File: config.mk
export PLATFORM = asap7
export DESIGN_NAME = full_adder_bist_flat
export DESIGN_NICKNAME = d
export VERILOG_FILES = /design/src/rtl/full_adder_bist_if.sv /design/src/rtl/full_adder_bist.sv /design/src/flat_wrapper.sv
export SDC_FILE = /design/constraint.sdc
export NUM_CORES = 1
export LEC_CHECK = 0
export ABC_CLOCK_PERIOD_IN_PS = 564
export BUFFER_PORTS_ARGS = -buffer_cell BUFx2_ASAP7_75t_R
export CAP_MARGIN = 20
export CORE_MARGIN = 1
export CORE_UTILIZATION = 50
export CORNER = BC
export DETAILED_ROUTE_END_ITERATION = 10
export GPL_TIMING_DRIVEN = 0
export PLACE_DENSITY = 0.72
export SLEW_MARGIN = 15
export SYNTH_ARGS = -nofsm -noshare
export SYNTH_HDL_FRONTEND = slang
export SYNTH_SLANG_ARGS = --single-unit
File: constraint.sdc
# times in ps, capacitances in fF
create_clock -name clk -period 564 [get_ports clk]
set_input_delay 112.8 -clock clk [delete_from_list [all_inputs] [get_ports clk]]
set_output_delay 112.8 -clock clk [all_outputs]
set_load 2 [all_outputs]
File: src/rtl/full_adder_bist_if.sv
// Stimulus/response link between the BIST engine (master) and the 1-bit
// full adder under test (slave).
interface full_adder_bist_if;
  logic dut_x;
  logic dut_y;
  logic dut_cin;
  logic dut_s;
  logic dut_cout;

  modport master (output dut_x, dut_y, dut_cin, input dut_s, dut_cout);
  modport slave  (input dut_x, dut_y, dut_cin, output dut_s, dut_cout);
endinterface

File: src/rtl/full_adder_bist.sv
// Built-in self-test engine for a 1-bit full adder: sweeps all 8 input vectors,
// counts mismatches, latches the first failing vector. Option: FA_BIST_SIG_EN adds an 8-bit MISR.
module full_adder_bist #(
  parameter int unsigned SETTLE_CYC = 1
) (
  input  logic              clk,
  input  logic              rst,
  input  logic              start,
  full_adder_bist_if.master bus,
  output logic              busy,
  output logic              done,
  output logic              pass,
  output logic [3:0]        err_count,
  output logic [2:0]        first_fail
`ifdef FA_BIST_SIG_EN
  ,
  output logic [7:0]        sig
`endif
);

  typedef enum logic [2:0] {
    S_IDLE,
    S_DRIVE,
    S_SETTLE,
    S_CHECK,
    S_DONE
  } state_e;

  state_e     state_q;
  logic [2:0] vec_idx_q;
  logic [2:0] drv_q;
  logic [3:0] cnt_q;
  logic       busy_q;
  logic       done_q;
  logic       pass_q;
  logic [3:0] err_count_q;
  logic [2:0] first_fail_q;

  logic [1:0] exp_sum;
  logic       mismatch;

  // NOTE: every signal written in always_comb gets a value on every path,
  // otherwise synthesis infers a latch to hold the old value.
  always_comb begin
    exp_sum  = {1'b0, drv_q[2]} + {1'b0, drv_q[1]} + {1'b0, drv_q[0]};
    mismatch = ({bus.dut_cout, bus.dut_s} != exp_sum);
  end

`ifdef FA_BIST_SIG_EN
  logic [7:0] sig_q;
  logic [7:0] sig_d;

  always_comb begin
    sig_d = {sig_q[6:0], sig_q[7] ^ sig_q[5] ^ sig_q[4] ^ sig_q[3]}
          ^ {6'b0, bus.dut_cout, bus.dut_s};
  end

  assign sig = sig_q;
`endif

  // NOTE: reset is synchronous, so rst is sampled on the clock edge and is
  // deliberately absent from the sensitivity list.
  // NOTE: state registers use non-blocking assignments so every register sees
  // the pre-edge values of the others, matching flip-flop behaviour.
  always_ff @(posedge clk) begin
    if (rst) begin
      state_q      <= S_IDLE;
      vec_idx_q    <= '0;
      drv_q        <= '0;
      cnt_q        <= '0;
      busy_q       <= 1'b0;
      done_q       <= 1'b0;
      pass_q       <= 1'b0;
      err_count_q  <= '0;
      first_fail_q <= '0;
`ifdef FA_BIST_SIG_EN
      sig_q        <= '0;
`endif
    end else begin
      done_q <= 1'b0;
      case (state_q)
        S_IDLE: begin
          if (start) begin
            err_count_q  <= '0;
            pass_q       <= 1'b0;
            first_fail_q <= '0;
            vec_idx_q    <= '0;
            busy_q       <= 1'b1;
`ifdef FA_BIST_SIG_EN
            sig_q        <= 8'hFF;
`endif
            state_q      <= S_DRIVE;
          end
        end
        S_DRIVE: begin
          drv_q   <= vec_idx_q;
          cnt_q   <= 4'(SETTLE_CYC - 1);
          state_q <= S_SETTLE;
        end
        S_SETTLE: begin
          if (cnt_q == 4'd0) state_q <= S_CHECK;
          else               cnt_q   <= cnt_q - 4'd1;
        end
        S_CHECK: begin
          if (mismatch) begin
            err_count_q <= err_count_q + 4'd1;
            if (err_count_q == 4'd0) first_fail_q <= vec_idx_q;
          end
`ifdef FA_BIST_SIG_EN
          sig_q <= sig_d;
`endif
          if (vec_idx_q == 3'd7) begin
            busy_q  <= 1'b0;
            state_q <= S_DONE;
          end else begin
            vec_idx_q <= vec_idx_q + 3'd1;
            state_q   <= S_DRIVE;
          end
        end
        S_DONE: begin
          // err_count_q already includes the final CHECK by this edge
          done_q  <= 1'b1;
          pass_q  <= (err_count_q == 4'd0);
          state_q <= S_IDLE;
        end
        default: state_q <= S_IDLE;
      endcase
    end
  end

  assign bus.dut_x   = drv_q[2];
  assign bus.dut_y   = drv_q[1];
  assign bus.dut_cin = drv_q[0];
  assign busy        = busy_q;
  assign done        = done_q;
  assign pass        = pass_q;
  assign err_count   = err_count_q;
  assign first_fail  = first_fail_q;

endmodule

File: src/flat_wrapper.sv
// flat-port wrapper written by rule: the top's interface ports become plain ports
module full_adder_bist_flat 
#(
  parameter int unsigned SETTLE_CYC = 1
)
  (clk, rst, start, busy, done, pass, err_count, first_fail, bus_dut_x, bus_dut_y, bus_dut_cin, bus_dut_s, bus_dut_cout);
  full_adder_bist_if bus_i ();
  input  logic clk;
  input  logic rst;
  input  logic start;
  output logic busy;
  output logic done;
  output logic pass;
  output logic [3:0] err_count;
  output logic [2:0] first_fail;
  output wire logic [$bits(bus_i.dut_x)-1:0] bus_dut_x;
  output wire logic [$bits(bus_i.dut_y)-1:0] bus_dut_y;
  output wire logic [$bits(bus_i.dut_cin)-1:0] bus_dut_cin;
  input wire logic [$bits(bus_i.dut_s)-1:0] bus_dut_s;
  input wire logic [$bits(bus_i.dut_cout)-1:0] bus_dut_cout;
  assign bus_dut_x = bus_i.dut_x;
  assign bus_dut_y = bus_i.dut_y;
  assign bus_dut_cin = bus_i.dut_cin;
  assign bus_i.dut_s = bus_dut_s;
  assign bus_i.dut_cout = bus_dut_cout;
  full_adder_bist #(.SETTLE_CYC(SETTLE_CYC)) u_core (.clk(clk), .rst(rst), .start(start), .bus(bus_i), .busy(busy), .done(done), .pass(pass), .err_count(err_count), .first_fail(first_fail));
endmodule
==> flow_summary.toml, run 1 <==
[run_status]
status = "finished, final reports clean"

[placement]
placedCellCount = 209
portBuffers = 17
gp_congestion = 0.5033
place_hpwl_um = 230.4
pre_cts_slack_ps = 324.1

[yosys]
yosysSeqAreaShare_pct = 36.54
post_synth_instance_area_um2 = 18.36
avgSynthCellArea_um2 = 0.1240
yosysWarnings = 1
ys_types = 23
synth_fa_ha_area_share_pct = 1.112
ys_ff_latch = 23
synthFlopType = "DFFHQNx1"
synthSimpleGateAreaFrac_pct = 26.69
ys_async_sr_fraction_pct = 0
synth_comb_area_leader = "simple AND/OR/NAND/NOR gates"
synth-xor-area-share_pct = 2.621
synthesis.instances = 148
synth_nets = 154
synth-compound-area-share_pct = 21.60

[setup_path]
crit_type = "reg2out"
arrival_ps = 125
path_max_fanout = 5
reg2regPathDepth = 7
endpoint_kind = "output pin"
crit_start = "u_core.err_count[0]$_SDFFE_PP0P_"
cp_data_required_time_ps = 451
start_kind = "flip-flop"
reg2reg_from = "u_core.drv_q[1]$_SDFFE_PP0P_"
r2r_setup_slack_ps = 357

[detailed_routing]
drtIter0Drc = 69
drt-pass1-iter-count = 2
vias_per_cell = 5.986
wirelength_um = 299
drc = 0
ant_nets = 0
wire_per_inst_um = 1.404
num_vias = 1275

[clocking]
cts_hold_buf = 0
htreeDepth = 1
clk_pin_slew_ps = 31
cts_tree = "built"
clock-sinks = 23
cts_setup_buffers = 0
cts_resized = 0
insertion_delay_ps = 37
cts_root_buffer = "BUFx2"
clock_path_buffers = 2
cts_made_buffers = 3

[finish]
drive_gt1_share_pct = 32.54
syn_to_final_growth_pct = 16.20
n_antenna_cell = 0
fillers = 190
finalNonFillerCells = 213
layout.nets = 176
multiInputGateArea_um2 = 9.550
ff_latch_area_um2 = 6.707
layout_common_cells = "INVx1, BUFx2, DFFHQNx1, AND3x1, AO21x1"
layout_commonest_cell = "INVx1"

[power]
p_leak_nw = 13.54
power.share.sequential_pct = 46.3
p_clk_share_pct = 26.8
power_density_nw_per_um2 = 6842
sw_frac_of_total_pct = 28.80
p_int_w = 0.0001039
pwr-share-comb_pct = 26.9
power_switching_w = 0.00004202
ir_drop_v = 0.001961
power.total_w = 0.0001459

[sta]
max_freq_ghz = 4.212
setup_violations = 0
timing.final.crit_share_pct = 42.09
fin_setup_tns_ps = 0
clock_skew_ps = 3.882
fin_crit_ps = 237.4
slew_headroom_pct = 86.11
whs_ps = 45.63
slew_violations = 0
setup_ws_ps = 326.6
rsz0062_at_grt = "no"
tightest_slew_ps = 44.45
final_hold_viol_count = 0

[grt]
grt_max_degree = 14
track_usage_pct = 6.039
overflow = 0
grt_pass1_vias = 1220
grt_pass1_wl_um = 513

[min_path]
holdCritPathClass = "reg2reg"
hold_path.startpoint = "u_core.cnt_q[3]$_SDFFE_PP0P_"
holdPathStages = 2

[floorplanning]
ios = 18
start_util_pct = 51.56
core_area_um2 = 35.60
rows = 22
die_area_um2 = 64.95
die_h_um = 8.059
die_x_um = 8.059

[job]
maxCapViolCount = 0
-- stage by stage --
step                utilization [%]  area [um2]
finish                        59.91       21.33
detailed placement            58.64       20.88
global route                  59.91       21.33
floorplan                         -       18.36
global placement              58.64       20.88
CTS                           59.91       21.33
-- power groups by stage --
stage / logic [W] / clock network (W) / registers, W
after floorplan: 0.0000339 / 0 / 0.0000698
after global placement: 0.0000387 / 0 / 0.0000700
after detailed placement: 0.0000392 / 0 / 0.0000700
after CTS: 0.0000394 / 0.0000398 / 0.0000676
after global routing: 0.0000409 / 0.0000410 / 0.0000677
final: 0.0000393 / 0.0000392 / 0.0000675
-- state kept, by name (all words and copies together) (netlist names) --
register,count
u_core.state_q,3
u_core.pass,1
u_core.first_fail,3
u_core.busy,1
u_core.err_count,4
u_core.done,1
u_core.cnt_q,4
u_core.drv_q,3
u_core.vec_idx_q,3
-- worst paths after layout --
kind / end
max: err_count[0]
min: u_core.cnt_q[3]$_SDFFE_PP0P_
max reg2reg: u_core.err_count[2]$_SDFFE_PP0P_
min reg2reg: u_core.cnt_q[3]$_SDFFE_PP0P_
-- cell type report --
type | instances | share of cell area (%)
clock buffer | 4 | 2.119
timing repair buffer | 17 | 5.810
tap | 44 | 6.015
buffer | 8 | 4.306
multi-input combinational | 90 | 44.77
inverter | 27 | 5.537
sequential | 23 | 31.44
-- cells in the mapped netlist, types with 5 or more instances --
master	count	area [um2]
INVx1	27	1.181
DFFHQNx1	23	6.707
AND3x1	12	1.050
AO21x1	9	0.7873
AND4x1	8	0.8165
OA211x2	7	0.8165
AOI211x1	6	1.050
NAND2x1	6	0.5249
OR2x2	6	0.5249
OR3x1	6	0.5249
NOR2x1	5	0.4374
OA21x2	5	0.5103
OR4x1	5	0.5103
-- kinds of logic after synthesis --
family          count (synthesis)
buf+inv                        35
flops                          23
xor+xnor                        3
compound gates                 33
fa+ha+maj                       1
simple gates                   53
-- per-layer routing --
layer / up-vias / global-route usage [%] / share of wire (%) / wire length (um)
M7: - / 0 / 0 / 0
M3: 56 / 11.56 / 46 / 139
M5: 0 / 1.785 / 2.0 / 6
M2: 669 / 14.53 / 44 / 131
M4: 10 / 1.573 / 7.4 / 22
M1: 540 / - / - / -
M6: 0 / 0 / 0 / 0
-- critical path, stage by stage (launching register included) --
cell and delay [ps]:
DFFHQNx1 47, INVx1 20, BUFx2 20
No activity file was read; power rests on OpenSTA's default activity.
==> run 2, diff against run 1 <==
- ABC_CLOCK_PERIOD_IN_PS: 564 -> 210
- PLACE_DENSITY: 0.72 -> 0.75
- clock period: 564 -> 210 ps (I/O delays scaled with it)
==> flow_summary.toml, run 2 (synthesis gave the netlist of run 1 again) <==
[clocking]
cts_made_buffers = 3
htreeDepth = 1
cts_root_buffer = "BUFx2"
insertion_delay_ps = 36
clk_pin_slew_ps = 27
clock_path_buffers = 2
cts_tree = "built"
clock-sinks = 23
cts_setup_buffers = 0

[placement]
gp_congestion = 0.5130
place_hpwl_um = 238
portBuffers = 17

[floorplanning]
start_util_pct = 51.56
ios = 18
die_x_um = 8.059
core_area_um2 = 35.60
die_h_um = 8.059
die_area_um2 = 64.95
rows = 22

[setup_path]
cp_common_cell = "AOI211x1"
cp_data_required_time_ps = 239
path_buf_inv = 2
r2r_setup_slack_ps = 8
crit_start = "u_core.drv_q[2]$_SDFFE_PP0P_"
path_delay_family = "compound AO/OA/AOI/OAI gates"
crit_slowest_cell = "DFFHQNx1"
endpoint_kind = "flip-flop"
start_kind = "flip-flop"
path_max_fanout = 5
slowest_delay_ps = 42
arrival_ps = 231
crit_type = "reg2reg"
path_cells = "INVx2, FAx1, XOR2x2, AOI211x1, BUFx3, AOI211x1, OA21x2"
reg2reg_from = "u_core.drv_q[2]$_SDFFE_PP0P_"

[power]
sw_frac_of_total_pct = 28.51
power.total_w = 0.0003915
ir_drop_v = 0.005470
p_clk_share_pct = 26.3
power_density_nw_per_um2 = 18240
p_leak_nw = 13.68
p_int_w = 0.0002799
power_switching_w = 0.0001116
pwr-share-comb_pct = 27.2
power.share.sequential_pct = 46.5

[sta]
tightest_slew_ps = 45.62
final_hold_viol_count = 0
slew_headroom_pct = 85.74
clock_skew_ps = 3.498
fin_setup_tns_ps = 0
fin_crit_ps = 201.6
slew_violations = 0
max_freq_ghz = 4.961
timing.final.crit_share_pct = 95.98
rsz0062_at_grt = "yes"
setup_violations = 0

[grt]
busiest_layer = "M2"
m4_usage_pct = 1.951
grt_max_degree = 14
overflow = 0
grt_pass1_vias = 1197
track_usage_pct = 6.214
grt_pass1_wl_um = 527
use_m2_pct = 14.67
grt_use_m3_pct = 11.66

[detailed_routing]
ant_nets = 0
vias_per_cell = 6.023
wire_per_inst_um = 1.444
drtIter0Drc = 33
drc = 0
wirelength_um = 309
drt-pass1-iter-count = 2
num_vias = 1289

[job]
maxCapViolCount = 0

[finish]
fillers = 208
layout_commonest_cell = "INVx1"
n_antenna_cell = 0
fin_util_pct = 60.28
layout_common_cells = "INVx1, BUFx2, DFFHQNx1, AND3x1, AO21x1"
syn_to_final_growth_pct = 16.92
drive_gt1_share_pct = 34.71
layout.nets = 177

[run_status]
status = "finished, final reports clean"

[min_path]
holdCritPathClass = "in2reg"
hold_path.startpoint = "rst"
run 2: repair_timing:
item / 4_1_cts / 5_1_grt
setup endpoints to repair: 0 / 1
hold buffers: 0 / 0
gates resized for setup: 0 / 4
run 2: path summary, 6_finish.rpt:
kind | end | cells past startpoint
worst max-delay path | u_core.err_count[1]$_SDFFE_PP0P_ | 7
worst min-delay path | u_core.cnt_q[0]$_SDFFE_PP0P_ | 3
worst min register to register | u_core.cnt_q[3]$_SDFFE_PP0P_ | 2
worst max register to register | u_core.err_count[1]$_SDFFE_PP0P_ | 7
run 2: worst register-to-register path, stage delays in order, from the launching register on:
cell and delay [ps]:
DFFHQNx1 42, INVx2 12, FAx1 35, XOR2x2 30
AOI211x1 22, BUFx3 26, AOI211x1 11, OA21x2 18
run 2: final cells by class:
cell class / count / area, um2 / share of cell area (%)
Inverter: 27 / 1.225 / 5.707
Tap cell: 44 / 1.283 / 5.978
Multi-Input combinational cell: 90 / 9.550 / 44.50
Buffer: 8 / 0.9185 / 4.280
Clock buffer: 4 / 0.4520 / 2.106
Sequential cell: 23 / 6.707 / 31.25
Timing Repair Buffer: 18 / 1.327 / 6.182
run 2: metal layers:
metal / wire (um) / up-vias
M7: 0 / -
M6: 0 / 0
M5: 8 / 0
M4: 22 / 11
M3: 144 / 65
M2: 134 / 671
M1: - / 542
run 2: power groups by stage:
stage / Combinational [W] / Sequential, W / Clock [W]
after global placement: 0.000104 / 0.000188 / 0
final: 0.000106 / 0.000182 / 0.000103
after detailed placement: 0.000105 / 0.000188 / 0
after CTS: 0.000105 / 0.000182 / 0.000104
after global routing: 0.000111 / 0.000183 / 0.000108
after floorplan: 0.0000910 / 0.000188 / 0
run 2: per-stage QoR:
stage	hold slack [ps]	cell area (um2)	cells	setup slack (ps)
6_report	34.17	21.46	214	8.442
5_1_grt	34.52	21.46	214	-0.4864
4_1_cts	33.35	21.33	213	4.957
3_5_place_dp	44.68	20.88	209	3.445
3_3_place_gp	44.42	20.88	209	4.760
2_1_floorplan	43.34	18.36	148	5.055
==> run 3, diff against run 2 <==
- CORE_UTILIZATION: 50 -> 40
- PLACE_DENSITY: 0.75 -> not set
==> flow_summary.toml, run 3 (synthesis gave the netlist of run 1 again) <==
[sta]
rsz0062_at_grt = "no"
slew_violations = 0
slew_headroom_pct = 86.02
clock_skew_ps = 3.132
fin_crit_ps = 202.5
tightest_slew_ps = 44.74
timing.final.crit_share_pct = 96.44
final_hold_viol_count = 0
max_freq_ghz = 4.938
fin_setup_tns_ps = 0
setup_violations = 0

[floorplanning]
die_x_um = 8.774
die_h_um = 8.774
die_area_um2 = 76.98
rows = 24
start_util_pct = 42.30
ios = 18
core_area_um2 = 43.39

[clocking]
clock-sinks = 23
cts_root_buffer = "BUFx2"
clk_pin_slew_ps = 29
cts_hold_buf = 0
insertion_delay_ps = 36
htreeDepth = 1
cts_setup_buffers = 0
clock_path_buffers = 2
cts_tree = "built"
cts_made_buffers = 3

[setup_path]
cp_data_required_time_ps = 239
arrival_ps = 232
path_max_fanout = 10
crit_type = "reg2reg"
endpoint_kind = "flip-flop"
r2r_setup_slack_ps = 7
start_kind = "flip-flop"

[finish]
layout_commonest_cell = "INVx1"
fillers = 232
syn_to_final_growth_pct = 17.00
layout.nets = 176
layout_common_cells = "INVx1, BUFx2, DFFHQNx1, AND3x1, AO21x1"
n_antenna_cell = 0
drive_gt1_share_pct = 33.73

[detailed_routing]
drt-pass1-iter-count = 3
vias_per_cell = 5.834
wire_per_inst_um = 1.438
ant_nets = 0
num_vias = 1266
maxUsedRoutingLayer = "M5"
wl_m2_um = 141
drc = 0
drtIter0Drc = 26
m3_length_um = 140
routed-wl-m4_um = 21
wirelength_um = 312

[power]
p_clk_share_pct = 26.9
ir_drop_v = 0.003497
power.share.sequential_pct = 46.3
p_leak_nw = 13.57
pwr-share-comb_pct = 26.8
power_switching_w = 0.0001136
sw_frac_of_total_pct = 28.91
power_density_nw_per_um2 = 18290
p_int_w = 0.0002792
power.total_w = 0.0003927

[grt]
grt_max_degree = 14
grt_pass1_vias = 1172
grt_pass1_wl_um = 521
track_usage_pct = 5.205
overflow = 0

[placement]
place_hpwl_um = 232.5
gp_congestion = 0.4962
portBuffers = 17

[job]
maxCapViolCount = 0

[run_status]
status = "finished, final reports clean"

[min_path]
holdCritPathClass = "in2reg"
## run 3: changes by cell type in the layout (fill, tap and decap cells not counted), sizes merged
| cell | change |
|---|---|
| BUF | -1 |
## run 3: layer usage
layer,track usage [%],up-vias
M4,1.930,11
M2,11.81,674
M1,-,540
M5,1.796,0
M7,0,-
M6,0,0
M3,9.810,41
## run 3: path summary, 6_finish.rpt
path	to	from	cells past startpoint
worst min-delay path	u_core.cnt_q[0]$_SDFFE_PP0P_	rst	3
worst max-delay path	u_core.err_count[2]$_SDFFE_PP0P_	u_core.drv_q[0]$_SDFFE_PP0P_	7
worst max register to register	u_core.err_count[2]$_SDFFE_PP0P_	u_core.drv_q[0]$_SDFFE_PP0P_	7
worst min register to register	u_core.cnt_q[3]$_SDFFE_PP0P_	u_core.cnt_q[3]$_SDFFE_PP0P_	2
## run 3: worst max-delay path, cell delays in order, from the launching register on
cell,delay (ps)
DFFHQNx1,38
INVx1,14
FAx1,36
XOR2x2,25
AOI211x1,16
BUFx6f,20
AND4x1,23
OA31x2,22
## run 3: metrics by stage
| stage | instances | area, um2 | util (%) | hold slack, ps | setup WS (ps) |
|---|---|---|---|---|---|
| after CTS | 217 | 21.45 | 49.43 | 33.39 | 5.097 |
| after detailed placement | 213 | 21.00 | 48.39 | 44.64 | 4.027 |
| final | 217 | 21.48 | 49.50 | 34.35 | 7.471 |
| after global routing | 217 | 21.48 | 49.50 | 32.97 | 0.1059 |
| after global placement | 213 | 21.00 | 48.39 | 44.46 | 4.844 |
| after floorplan | 148 | 18.36 | - | 43.34 | 5.055 |
## run 3: power groups by stage
stage,Sequential (W),Clock [W],Combinational [W]
3_5_place_dp,0.000188,0,0.000105
2_1_floorplan,0.000188,0,0.0000910
3_3_place_gp,0.000188,0,0.000105
5_1_grt,0.000182,0.000112,0.000110
6_report,0.000182,0.000106,0.000105
4_1_cts,0.000181,0.000107,0.000105
## run 3: cell type report
cell class,count,area (um2),area share [%]
Buffer,8,0.9185,4.277
Clock buffer,4,0.4520,2.105
Inverter,27,1.210,5.635
Multi-Input combinational cell,90,9.550,44.47
Sequential cell,23,6.707,31.23
Tap cell,48,1.400,6.517
Timing Repair Buffer,17,1.239,5.771
## run 3: timing repair
action,CTS,global route
endpoints found under the hold margin,0,0
setup endpoints to repair,0,1
resized for setup,0,2
